[src/rtl/pchri03_pattern_matcher_if.sv]
// Byte-wide TinyTapeout pin bundle for the pattern matcher tile.
// The host drives the master side and the tile presents the slave side.
interface pchri03_pattern_matcher_if;
    logic       ena;
    logic [7:0] ui_in;
    logic [7:0] uio_in;
    logic [7:0] uo_out;
    logic [7:0] uio_out;
    logic [7:0] uio_oe;

    modport master (
        output ena,
        output ui_in,
        output uio_in,
        input  uo_out,
        input  uio_out,
        input  uio_oe
    );

    modport slave (
        input  ena,
        input  ui_in,
        input  uio_in,
        output uo_out,
        output uio_out,
        output uio_oe
    );
endinterface

[src/rtl/pchri03_pattern_matcher.sv]
// Chip-select framed command port feeding an 8-slot programmable
// sequence matcher with current-match and sticky match vectors.
module pchri03_pattern_matcher (
    input  logic                       clk,
    input  logic                       rst_n,
    pchri03_pattern_matcher_if.slave   bus
);

    typedef enum logic [2:0] {
        ST_CMD,
        ST_W_ADDR,
        ST_W_DATA,
        ST_R_ADDR,
        ST_S_DATA
    } state_e;

    localparam logic [7:0] OP_WRITE  = 8'h02;
    localparam logic [7:0] OP_READ   = 8'h03;
    localparam logic [7:0] OP_STREAM = 8'h80;
    localparam logic [7:0] A_STICKY  = 8'h10;
    localparam logic [7:0] A_ACT     = 8'h11;

    state_e     state_q, state_d;
    logic [7:0] addr_q, addr_d;
    logic [7:0] char_q [8];
    logic [7:0] char_d [8];
    logic [7:0] pred_q [8];
    logic [7:0] pred_d [8];
    logic [7:0] act_q, act_d;
    logic [7:0] sticky_q, sticky_d;
    logic [7:0] rdata_q, rdata_d;

    logic       cs_n;
    logic [7:0] din;
    logic       wr_en;
    logic       rd_en;
    logic       st_en;
    logic [7:0] p_vec;
    logic [7:0] hit;
    logic       unused_ok;

    assign cs_n = bus.uio_in[0];
    assign din  = bus.ui_in;

    assign bus.uo_out  = rdata_q;
    assign bus.uio_out = 8'h00;
    assign bus.uio_oe  = 8'h00;

    assign unused_ok = &{1'b0, bus.ena, bus.uio_in[7:1]};

    // Bit 0 is the start token, so slots with PRED bit 0 can open a chain.
    assign p_vec = {act_q[6:0], 1'b1};

    always_comb begin
        for (int i = 0; i < 8; i++) begin
            hit[i] = (char_q[i] == din) && ((pred_q[i] & p_vec) != 8'h00);
        end
    end

    always_comb begin
        state_d = state_q;
        wr_en   = 1'b0;
        rd_en   = 1'b0;
        st_en   = 1'b0;
        if (cs_n) begin
            state_d = ST_CMD;
        end else begin
            unique case (state_q)
                ST_CMD: begin
                    unique case (din)
                        OP_WRITE:  state_d = ST_W_ADDR;
                        OP_READ:   state_d = ST_R_ADDR;
                        OP_STREAM: state_d = ST_S_DATA;
                        default:   state_d = ST_CMD;
                    endcase
                end
                ST_W_ADDR: state_d = ST_W_DATA;
                ST_W_DATA: begin
                    wr_en   = 1'b1;
                    state_d = ST_CMD;
                end
                ST_R_ADDR: begin
                    rd_en   = 1'b1;
                    state_d = ST_CMD;
                end
                ST_S_DATA: begin
                    st_en   = 1'b1;
                    state_d = ST_CMD;
                end
                default: state_d = ST_CMD;
            endcase
        end
    end

    always_comb begin
        addr_d = addr_q;
        if (!cs_n && state_q == ST_W_ADDR) begin
            addr_d = din;
        end
    end

    always_comb begin
        for (int i = 0; i < 8; i++) begin
            char_d[i] = char_q[i];
            pred_d[i] = pred_q[i];
        end
        act_d    = act_q;
        sticky_d = sticky_q;
        if (wr_en) begin
            if (addr_q[7:3] == 5'b00000) begin
                char_d[addr_q[2:0]] = din;
            end else if (addr_q[7:3] == 5'b00001) begin
                pred_d[addr_q[2:0]] = din;
            end else if (addr_q == A_STICKY) begin
                act_d    = 8'h00;
                sticky_d = 8'h00;
            end
        end else if (st_en) begin
            act_d    = hit;
            sticky_d = sticky_q | hit;
        end
    end

    // The read address is the live byte; the result lands one edge later.
    always_comb begin
        rdata_d = rdata_q;
        if (rd_en) begin
            if (din[7:3] == 5'b00000) begin
                rdata_d = char_q[din[2:0]];
            end else if (din[7:3] == 5'b00001) begin
                rdata_d = pred_q[din[2:0]];
            end else if (din == A_STICKY) begin
                rdata_d = sticky_q;
            end else if (din == A_ACT) begin
                rdata_d = act_q;
            end else begin
                rdata_d = 8'h00;
            end
        end
    end

    always_ff @(posedge clk or negedge rst_n) begin
        if (!rst_n) begin
            state_q  <= ST_CMD;
            addr_q   <= 8'h00;
            act_q    <= 8'h00;
            sticky_q <= 8'h00;
            rdata_q  <= 8'h00;
            for (int i = 0; i < 8; i++) begin
                char_q[i] <= 8'h00;
                pred_q[i] <= 8'h00;
            end
        end else begin
            state_q  <= state_d;
            addr_q   <= addr_d;
            act_q    <= act_d;
            sticky_q <= sticky_d;
            rdata_q  <= rdata_d;
            for (int i = 0; i < 8; i++) begin
                char_q[i] <= char_d[i];
                pred_q[i] <= pred_d[i];
            end
        end
    end

endmodule

[src/flat_wrapper.sv]
// flat-port wrapper written by rule: the top's interface ports become plain ports
module pchri03_pattern_matcher_flat 
  (clk, rst_n, bus_ena, bus_ui_in, bus_uio_in, bus_uo_out, bus_uio_out, bus_uio_oe);
  pchri03_pattern_matcher_if bus_i ();
  input  logic clk;
  input  logic rst_n;
  input wire logic [$bits(bus_i.ena)-1:0] bus_ena;
  input wire logic [$bits(bus_i.ui_in)-1:0] bus_ui_in;
  input wire logic [$bits(bus_i.uio_in)-1:0] bus_uio_in;
  output wire logic [$bits(bus_i.uo_out)-1:0] bus_uo_out;
  output wire logic [$bits(bus_i.uio_out)-1:0] bus_uio_out;
  output wire logic [$bits(bus_i.uio_oe)-1:0] bus_uio_oe;
  assign bus_i.ena = bus_ena;
  assign bus_i.ui_in = bus_ui_in;
  assign bus_i.uio_in = bus_uio_in;
  assign bus_uo_out = bus_i.uo_out;
  assign bus_uio_out = bus_i.uio_out;
  assign bus_uio_oe = bus_i.uio_oe;
  pchri03_pattern_matcher u_core (.clk(clk), .rst_n(rst_n), .bus(bus_i));
endmodule
[config.mk]
export PLATFORM = asap7
export DESIGN_NAME = pchri03_pattern_matcher_flat
export DESIGN_NICKNAME = d
export VERILOG_FILES = /design/src/rtl/pchri03_pattern_matcher_if.sv /design/src/rtl/pchri03_pattern_matcher.sv /design/src/flat_wrapper.sv
export SDC_FILE = /design/constraint.sdc
export NUM_CORES = 1
export LEC_CHECK = 0
export BUFFER_PORTS_ARGS = -buffer_cell BUFx2_ASAP7_75t_R
export CORE_UTILIZATION = 26
export CORNER = WC
export DETAILED_ROUTE_END_ITERATION = 8
export PLACE_DENSITY = 0.4
export SLEW_MARGIN = 20
export SYNTH_ARGS = -nofsm -noshare
export SYNTH_HDL_FRONTEND = slang
export SYNTH_SLANG_ARGS = --single-unit
[constraint.sdc]
# times in ps, capacitances in fF
create_clock -name clk -period 460 [get_ports clk]
set_input_delay 23 -clock clk [delete_from_list [all_inputs] [get_ports clk]]
set_output_delay 23 -clock clk [all_outputs]
set_load 2 [all_outputs]
; ---- Word-level counts from Yosys, hierarchy flattened
; Cells that the tools add are included.
[totals]
ff_bits = 163
out_inout_bits = 24
wordCells = 115
[op_classes]
magnitude_cmp = 3
n_eq_ne = 23
muxes = 30
n_bitwise = 12
reduce_logical = 26
[op_table]
columns = cell, count
row1 = 64-bit bitwise mux, 2
row2 = 8-bit 2-to-1 mux, 16
row3 = 8-bit bitwise AND, 8
row4 = 8-bit equality test, 8
row5 = 8-bit nonzero test, 8
row6 = 8-bit binary-select mux with 3-bit select, 2
row7 = 8-bit demux with 3-bit select, 1
row8 = "8-bit by 5-bit equality test with 1-bit output, second input constant", 3
row9 = "8-bit by 2-bit equality test with 1-bit output, second input constant", 2
row10 = "5-bit by 1-bit equality test with 1-bit output, second input constant", 2
row11 = 1-bit logical AND, 10
row12 = 5-bit logical NOT, 2
row13 = 3-bit case mux with 3 select lines, 1
row14 = "8-bit equality test, second input constant", 1
row15 = "4-bit greater-or-equal comparator, second input constant", 2
row16 = 3-bit NOT with 4-bit output, 2
row17 = 8-bit bitwise OR, 1
row18 = "3-bit by 2-bit equality test with 1-bit output, second input constant", 2
row19 = 1-bit 2-to-1 mux, 6
row20 = "2-bit inequality test, second input constant", 3
row21 = 3-bit case mux with 2 select lines, 1
row22 = "4-bit by 1-bit less-than comparator with 1-bit output, second input constant", 1
row23 = 4-bit AND reduction, 1
row24 = "3-bit by 1-bit equality test with 1-bit output, second input constant", 1
row25 = 8 further kinds, 8

; ---- Depth between registers and ports, before layout
; Gate-level depths: netlist of run 1.
[logic_depth]
depth_word = 6
mapped_depth = 8
ltp_nobuf = 5

; ---- Least setup slack after synthesis of run 1
; Ideal clock, no wire load.
[synth_path]
path_type = register -> register
from = reg u_core.state_q[1]
to = reg u_core.char_q[54] (netlist name)
setup_ps = 39.0
t_arrival_ps = 394.5
required_ps = 421.0
path_slack_ps = 26.6
stages_incl_launch_ff = 9
path_cell_list = DFFASRHQNx1 -> INVx1 -> AND5x1 -> BUFx6f -> AND3x1 -> BUFx3 -> BUFx3 -> NAND2x1 -> OAI21x1
[synth_via]
elab_chain_len = 4
[synth_lines]
columns = element, line
row1 = start: declaration, pchri03_pattern_matcher.sv:23  ; state_e state_q, state_d;
row2 = start signal: assignment, pchri03_pattern_matcher.sv:154  ; state_q <= state_d;
row3 = 3-bit by 2-bit equality test with 1-bit output, pchri03_pattern_matcher.sv:68  ; unique case (state_q)
row4 = 1-bit 2-to-1 mux, pchri03_pattern_matcher.sv:68
row5 = 1-bit 2-to-1 mux, pchri03_pattern_matcher.sv:65  ; if (cs_n) begin
row6 = 2-bit AND reduction (no source line), -
row7 = end signal: indexed assignment, pchri03_pattern_matcher.sv:160  ; char_q[i] <= char_d[i];
row8 = end: declaration, pchri03_pattern_matcher.sv:25  ; logic [7:0] char_q [8];
; No other way between the ends.
; A chain may end at the register's enable or synchronous reset.

; ---- Final worst setup path of run 1
[layout_path]
from = reg u_core.state_q[0]
to = reg u_core.rdata_q[6] (netlist: u_core.bus.uo_out[6])
[layout_via]
elab_chain_len = 3
[layout_lines]
columns = element, line
row1 = 3-bit by 2-bit equality test with 1-bit output, pchri03_pattern_matcher.sv:68
row2 = 1-bit 2-to-1 mux, pchri03_pattern_matcher.sv:68
row3 = 1-bit 2-to-1 mux, pchri03_pattern_matcher.sv:65
row4 = end signal: assignment, pchri03_pattern_matcher.sv:158  ; rdata_q <= rdata_d;
row5 = end: declaration, pchri03_pattern_matcher.sv:31  ; logic [7:0] rdata_q, rdata_d;
; No other way between the ends.

==> flow_summary.yaml, run 1 <==
logic_synthesis:
  yosysTopAreaCell: "DFFASRHQNx1"
  synth_area_per_cell_um2: 0.143
  ys_warn_count: 1
  synth.most_common_cell: "DFFASRHQNx1"
  async_reset_ff_share_pct: 100
  synth_commonest_cells: "DFFASRHQNx1, NAND2x1, AO21x1"
  netlist_area_um2: 146
  synth_cell_types: 36
  synth.top_cell.area_share_pct: 42.2
  ys.flop_type: "DFFASRHQNx1"
  synth-seq-cells: 163
  ys_top_cells_by_area: "DFFASRHQNx1, NAND2x1, XNOR2x2"
  yosysSeqAreaShare_pct: 42.2
  syn-instance-count: 1021
sta:
  fin_setup_tns_ps: 0
  rsz0062_at_grt: "yes"
  fin_worst_skew_ps: 11.5
  hold_violations: 0
  finalCriticalPeriod_ps: 453
  slew_headroom_pct: 28.0
  fin_crit_sh_pct: 98.5
  maxSlewViolCount: 0
  worstMarginPinSlew_ps: 230
  setup_viol: 0
  fmax_mhz: 2210
floorplan:
  core_um2: 556
  dieArea_um2: 661
  core.rowCount: 87
  die_w_um: 25.7
  initial_core_util_pct: 26.3
  die_h_um: 25.7
  pin_count: 43
finish:
  area_growth_pct: 14.8
  n_antenna_cell: 0
  final_util_pct: 30.2
  nets: 1256
  drive_above_1_share_pct: 30.6
clock_tree:
  cts_sinks: 163
  cts_setup_buffers: 0
  cts_buffers: 17
  htreeDepth: 4
  clockBufferDepth: 2
  root_buffer: "BUFx8"
  insertion_delay_ps: 122
  cts_tree: "built"
  clk_pin_slew_ps: 21
setup_path:
  cp_cell_sequence: "BUFx2 > OR4x2 > NAND2x1 > AND4x1 > OR3x1"
  reg2regPathDepth: 5
  cp_max_fo: 17
  cp_top_family: "simple AND/OR/NAND/NOR gates"
  max_stage_delay_ps: 117
  cpMaxStageDelayCell: "OR4x2"
  crit_buf_inv: 1
  cp.arrival_ps: 536
  cp_data_required_time_ps: 543
  criticalPathCategory: "flip-flop to flip-flop"
  worst-path-stages: 5
  start_kind: "flip-flop"
  critPathCaptureType: "flip-flop"
placed_design:
  hpwl_um: 2970
  io_buffers: 18
  gp_congestion: 0.552
drt:
  ant_nets: 0
  route.vias.total: 10222
  routed_via_density: 7.18
  dr.pass1.iters: 4
  routed_wl_um: 4110
  wl_m4_um: 166
  route.m3.wl_um: 2020
  drt-initial-drc-count: 239
  wl_per_cell_um: 2.89
  wl_m2_um: 1870
  drc: 0
global_route:
  grtUsagem2_pct: 19.0
  m3_usage_pct: 15.0
  grt_pass1_vias: 9073
  use_m4_pct: 1.64
  grt_pass1_wl_um: 5970
  grt-ovfl-total: 0
  grt.busiest_layer: "M2"
  grt_start_max_net_pins: 62
  track_usage_pct: 7.65
status:
  status: "finished, final reports clean"
power_and_ir_drop:
  power_w: 0.000769
  leakagePower_nw: 1740
  ir_drop_mv: 2.66
  power.density_mw_per_mm2: 4580
min_path:
  min_path_cells: 4
  hold_class: "input pin to flip-flop"
job:
  maxCapViolCount: 0
## logic make-up (layout without fill, tap and decap cells)
logic type	Yosys count	after routing	share of synthesized area, %
AOI/OAI and AO/OA	292	292	22.2
other	2	179	0.0598
xor gates and xnor gates	55	55	6.03
buffers and inverters	179	231	8.64
and+or+nand+nor	330	330	20.9
DFF	163	163	42.2
## area by class of cell
class / count / area [um^2]
fillers: 2665 / 388
multi-input cells: 677 / 71.7
flip-flops and latches: 163 / 61.8
repair buffers: 125 / 11.2
tie cells: 179 / 7.83
clock buffers: 21 / 5.83
well taps: 174 / 5.07
inverters: 74 / 3.28
clock inverters: 11 / 1.14
## worst min-delay path: stages
cell and delay [ps]:
BUFx2 23, BUFx2 37, BUFx2 34, AO21x1 30
## path summary, 6_finish.rpt
kind                                                          to  slack [ps]                         from
worst max-delay path            u_core.bus.uo_out[6]$_DFFE_PN0P_           7  u_core.state_q[0]$_DFF_PN0_
worst min-delay path               u_core.char_q[14]$_DFFE_PN0P_           6                 bus_ui_in[6]
worst max register to register  u_core.bus.uo_out[6]$_DFFE_PN0P_           7  u_core.state_q[0]$_DFF_PN0_
worst min register to register       u_core.act_q[7]$_DFFE_PN0P_          83  u_core.act_q[7]$_DFFE_PN0P_
max in group asynchronous           u_core.char_q[4]$_DFFE_PN0P_         286                        rst_n
min in group asynchronous          u_core.pred_q[35]$_DFFE_PN0P_           6                        rst_n
## cell usage in the layout, fill, tap and decap left out, drive strengths merged, types with 16 or more instances in the layout
cell type / netlist / routed
DFFASRHQN: 163 / 163
TIEHI: 1 / 163
BUF: 105 / 146
NAND2: 133 / 133
INV: 74 / 84
AO21: 83 / 83
OAI21: 68 / 68
XNOR2: 55 / 55
NOR2: 49 / 49
OA21: 48 / 48
OA211: 44 / 44
AND2: 39 / 39
OR3: 33 / 33
AND4: 28 / 28
OA22: 24 / 24
TIELO: 1 / 16
## registers in the layout, summed over array words and instances (netlist names)
name               count
u_core.pred_q         64
u_core.addr_q          8
u_core.act_q           8
u_core.sticky_q        8
u_core.char_q         64
u_core.bus.uo_out      8
u_core.state_q         3
## where the power goes
group	leakage [nW]	switching [W]	internal (W)
combinational	1130	0.0000618	0.0000455
clock	141	0.000149	0.000220
sequential	463	0.00000845	0.000283
total	1740	0.000219	0.000548
## layer usage
layer	vias up	part of all wire, %
M1	3716	-
M2	6113	45
M3	343	49
M4	50	4.0
M5	0	1.5
M6	0	0
M7	-	0
## through the flow
step	cell area, um^2	hold slack (ps)	setup WS (ps)	instances
finish	168	5.95	7.08	1424
global route	168	1.63	-1.40	1424
CTS	167	1.06	10.1	1422
detailed placement	159	21.7	17.3	1373
global placement	159	21.6	15.3	1373
floorplan	154	-5.25	26.6	1198
## what timing repair did
| item | in CTS | in global routing |
|---|---|---|
| endpoints found under the setup margin | 0 | 6 |
| hold buffers | 17 | 0 |
| endpoints found under the hold margin | 194 | 0 |
| gates resized for setup | 0 | 1 |
No activity file was read; power rests on OpenSTA's default activity.
==> inputs of run 2 (changes only) <==
clock period = 500 ps   (was 460 ps; I/O delays follow)
==> flow_summary.yaml, run 2 (synthesized netlist as in run 1, its figures left out) <==
global_route:
  m3_usage_pct: 14.9
  grt_pass1_vias: 8972
  grt-ovfl-total: 0
  grt_pass1_wl_um: 5900
  use_m4_pct: 2.11
  track_usage_pct: 7.59
  grt.busiest_layer: "M2"
  grt_start_max_net_pins: 47
  grtUsagem2_pct: 18.2
finish:
  largestRegisters: "u_core.char_q x64, u_core.pred_q x64"
  nFillCells: 2664
  area_growth_pct: 13.2
  final_area_um2: 165
  multi_input_area_um2: 71.7
  mostFrequentLayoutCells: "DFFASRHQNx1, TIEHIx1, NAND2x1, AO21x1, INVx1"
  regArea_um2: 61.8
  n_antenna_cell: 0
  drive_above_1_share_pct: 29.2
  nets: 1231
placed_design:
  hpwl_um: 2980
  gp_congestion: 0.564
  placed_cell_area_um2: 157
  io_buffers: 18
drt:
  routed_wl_um: 4100
  drc: 0
  routed_via_density: 7.26
  dr.pass1.iters: 3
  route.vias.total: 10161
  wl_per_cell_um: 2.93
  drt-initial-drc-count: 199
  ant_nets: 0
power_and_ir_drop:
  switching_share_pct: 27.2
  leakagePower_nw: 1670
  p_seq_share_pct: 36.9
  pwr-share-clk_pct: 49.6
  combPwrFrac_pct: 13.5
  power_switching_w: 0.000198
  internal_power_w: 0.000528
  ir_drop_mv: 2.43
  power.density_mw_per_mm2: 4400
floorplan:
  die_w_um: 25.7
  pin_count: 43
  dieArea_um2: 661
  core_um2: 556
  die_h_um: 25.7
  initial_core_util_pct: 26.3
  core.rowCount: 87
setup_path:
  critPathCaptureType: "flip-flop"
  cp_cell_sequence: "INVx1 > AND5x1 > BUFx2 > AND3x1 > BUFx3 > NAND2x1 > OAI21x1"
  cp.arrival_ps: 553
  max_stage_delay_ps: 103
  criticalPathCategory: "flip-flop to flip-flop"
  start_kind: "flip-flop"
  cp_data_required_time_ps: 583
  reg2regPathDepth: 7
  cp_max_fo: 16
  cpMaxStageDelayCell: "DFFASRHQNx1"
sta:
  worstMarginPinSlew_ps: 199
  hold_violations: 0
  finalCriticalPeriod_ps: 471
  fmax_mhz: 2120
  maxSlewViolCount: 0
  fin_worst_skew_ps: 9.30
  setup_viol: 0
  rsz0062_at_grt: "no"
  fin_crit_sh_pct: 94.1
  fin_setup_tns_ps: 0
  slew_headroom_pct: 37.8
clock_tree:
  cts_sinks: 163
  cts_hold_buf: 18
  insertion_delay_ps: 120
  clockBufferDepth: 2
  clk_pin_slew_ps: 20
  root_buffer: "BUFx8"
  htreeDepth: 4
  cts_buffers: 17
  cts_tree: "built"
  cts_setup_buffers: 0
min_path:
  min_path_cells: 3
  hold_class: "input pin to flip-flop"
status:
  status: "finished, final reports clean"
job:
  maxCapViolCount: 0
run 2: changes by cell type in the layout (fill, tap and decap cells not counted), sizes merged:
cell     delta
CKINVDC     -1
INV         -4
BUF        -20
run 2: worst paths after layout:
| check | startpoint | end | slack, ps |
|---|---|---|---|
| max in group asynchronous | rst_n | u_core.char_q[61]$_DFFE_PN0P_ | 392 |
| min in group asynchronous | rst_n | u_core.pred_q[38]$_DFFE_PN0P_ | 11 |
| setup reg to reg | u_core.state_q[1]$_DFF_PN0_ | u_core.char_q[45]$_DFFE_PN0P_ | 29 |
| hold reg to reg | u_core.sticky_q[2]$_DFFE_PN0P_ | u_core.sticky_q[2]$_DFFE_PN0P_ | 83 |
| hold / removal | bus_ui_in[4] | u_core.char_q[28]$_DFFE_PN0P_ | 9 |
| setup / recovery | u_core.state_q[1]$_DFF_PN0_ | u_core.char_q[45]$_DFFE_PN0P_ | 29 |
run 2: final cells by class:
class                      count  share of cell area, %
sequential                   163                   37.3
inverter                      74                   1.98
multi-input combinational    677                   43.3
timing repair buffer         100                   5.16
clock inverter                 6                  0.273
tap                          174                   3.07
clock buffer                  26                   4.11
tie                          179                   4.73
run 2: metrics by stage:
stage	total power, W	utilization [%]	hold WS, ps	worst slack (ps)	std cells
6_report	0.000728	29.8	9.17	29.3	1399
5_1_grt	0.000751	29.8	5.81	8.62	1399
4_1_cts	0.000735	29.8	4.90	36.4	1399
3_5_place_dp	0.000370	28.2	45.1	37.0	1349
3_3_place_gp	0.000370	28.2	43.7	37.7	1349
2_1_floorplan	0.000344	-	-3.25	66.6	1198
run 2: critical path: cells and delay by family (launching register included):
kind	cells	cell delay [ps]
DFF	1	103
and+or+nand+nor	3	159
buffers and inverters	3	151
AOI/OAI and AO/OA	1	16
run 2: metal layers:
| layer | vias up | routed length [um] |
|---|---|---|
| M7 | - | 0 |
| M6 | 0 | 0 |
| M5 | 0 | 67 |
| M4 | 45 | 214 |
| M3 | 342 | 2010 |
| M2 | 6108 | 1810 |
| M1 | 3666 | - |
run 2: power groups by stage:
| stage | clock network [W] | registers, W | logic (W) |
|---|---|---|---|
| 2_1_floorplan | 0 | 0.000271 | 0.0000732 |
| 3_3_place_gp | 0 | 0.000274 | 0.0000964 |
| 3_5_place_dp | 0 | 0.000273 | 0.0000962 |
| 4_1_cts | 0.000368 | 0.000268 | 0.0000986 |
| 5_1_grt | 0.000378 | 0.000269 | 0.000104 |
| 6_report | 0.000361 | 0.000268 | 0.0000982 |
==> inputs of run 3 (changes only) <==
CORE_MARGIN = 2   (was unset)
==> flow_summary.yaml, run 3 (synthesized netlist as in run 1, its figures left out) <==
job:
  maxCapViolCount: 0
finish:
  nFillCells: 2671
  area_growth_pct: 12.5
  largestRegisters: "u_core.char_q x64, u_core.pred_q x64"
  n_antenna_cell: 0
  drive_above_1_share_pct: 28.7
  nets: 1222
  mostFrequentLayoutCells: "DFFASRHQNx1, TIEHIx1, NAND2x1, AO21x1, INVx1"
  fin_cells: 1390
  final_area_um2: 165
sta:
  layout_setup_ws_ps: 30.4
  maxSlewViolCount: 0
  setup_viol: 0
  finalCriticalPeriod_ps: 470
  holdWs_ps: 3.97
  fin_setup_tns_ps: 0
  rsz0062_at_grt: "no"
  fmax_mhz: 2130
  fin_crit_sh_pct: 93.9
  fin_worst_skew_ps: 8.83
  hold_violations: 0
  slew_headroom_pct: 47.1
  worstMarginPinSlew_ps: 169
global_route:
  m3_usage_pct: 12.9
  grt.busiest_layer: "M2"
  grt_start_max_net_pins: 64
  grt-ovfl-total: 0
  grt_pass1_wl_um: 5890
  track_usage_pct: 6.49
  grt_pass1_vias: 8892
  grtUsagem2_pct: 15.7
  use_m4_pct: 1.36
clock_tree:
  htreeDepth: 4
  clockBufferDepth: 2
  cts_sinks: 163
  insertion_delay_ps: 119
  cts_tree: "built"
  clk_pin_slew_ps: 20
  cts_buffers: 17
  root_buffer: "BUFx8"
drt:
  routed_via_density: 7.41
  route.vias.total: 10294
  drt-initial-drc-count: 199
  ant_nets: 0
  drc: 0
  routed_wl_um: 4130
  wl_per_cell_um: 2.97
  dr.pass1.iters: 6
setup_path:
  cp_top_family: "simple AND/OR/NAND/NOR gates"
  cp_data_required_time_ps: 580
  max_stage_delay_ps: 95
  cp.arrival_ps: 550
  crit_buf_inv: 3
  start_kind: "flip-flop"
  critPathCaptureType: "flip-flop"
  criticalPathCategory: "flip-flop to flip-flop"
  cp_max_fo: 16
  cpMaxStageDelayCell: "AND5x1"
  cp_cell_sequence: "INVx1 > AND5x1 > BUFx2 > AND3x1 > BUFx3 > NAND2x1 > OAI21x1"
placed_design:
  io_buffers: 18
  gp_congestion: 0.579
  placed_cell_area_um2: 156
  hpwl_um: 2910
  place_ws_ps: 38.4
  place_inst: 1344
floorplan:
  core.rowCount: 87
  pin_count: 43
  dieArea_um2: 768
  initial_core_util_pct: 26.3
  die_h_um: 27.7
  core_um2: 556
  die_w_um: 27.7
power_and_ir_drop:
  leakagePower_nw: 1660
  power.density_mw_per_mm2: 4350
  ir_drop_mv: 2.49
min_path:
  hold_class: "input pin to asynchronous set/reset pin"
status:
  status: "finished, final reports clean"
-- run 3: changes by cell type in the layout (fill, tap and decap cells not counted), sizes merged --
cell / before / now
BUF: 126 / 113
INV: 80 / 84
-- run 3: routing by layer --
layer	wire length (um)	vias to the layer above
M1	-	3648
M2	1850	6265
M3	2030	332
M4	169	49
M5	70	0
M6	0	0
M7	0	-
-- run 3: worst reg2reg max path, stage by stage (launching register included) --
cell and delay, ps:
DFFASRHQNx1 92, INVx1 30, AND5x1 95, BUFx2 59, AND3x1 41, BUFx3 57
NAND2x1 40, OAI21x1 18
-- run 3: stage by stage --
step           util (%)  total power (W)
2_1_floorplan         -         0.000344
3_3_place_gp       28.2         0.000369
3_5_place_dp       28.2         0.000368
4_1_cts            29.6         0.000722
5_1_grt            29.6         0.000740
6_report           29.6         0.000715
-- run 3: worst paths after layout --
path	cells after the start	slack, ps	end	start
max	7	30	u_core.char_q[39]$_DFFE_PN0P_	u_core.state_q[1]$_DFF_PN0_
min	4	4	u_core.char_q[6]$_DFFE_PN0P_	rst_n
max reg2reg	7	30	u_core.char_q[39]$_DFFE_PN0P_	u_core.state_q[1]$_DFF_PN0_
min reg2reg	1	83	u_core.sticky_q[6]$_DFFE_PN0P_	u_core.sticky_q[6]$_DFFE_PN0P_
max in group asynchronous	4	429	u_core.pred_q[27]$_DFFE_PN0P_	rst_n
min in group clk	4	9	u_core.char_q[10]$_DFFE_PN0P_	bus_ui_in[2]
-- run 3: final cells by class --
type | instances | area [um^2] | share of cell area [%]
multi-input combinational | 677 | 71.7 | 43.6
sequential | 163 | 61.8 | 37.5
timing repair buffer | 91 | 7.87 | 4.78
tie | 179 | 7.83 | 4.76
clock buffer | 22 | 6.11 | 3.71
tap | 174 | 5.07 | 3.08
inverter | 74 | 3.28 | 1.99
clock inverter | 10 | 0.889 | 0.540
-- run 3: where the power goes --
| group | switching (W) | total, W | leakage [nW] | internal (W) |
|---|---|---|---|---|
| Combinational | 0.0000561 | 0.0000966 | 1050 | 0.0000394 |
| Sequential | 0.00000821 | 0.000269 | 463 | 0.000260 |
| Clock | 0.000139 | 0.000350 | 146 | 0.000211 |
-- run 3: repair_timing --
item | 4_1_cts | 5_1_grt
hold endpoints to repair | 102 | 0
setup endpoints to repair | 0 | 0
hold buffers | 14 | 0
setup buffers | 0 | 0
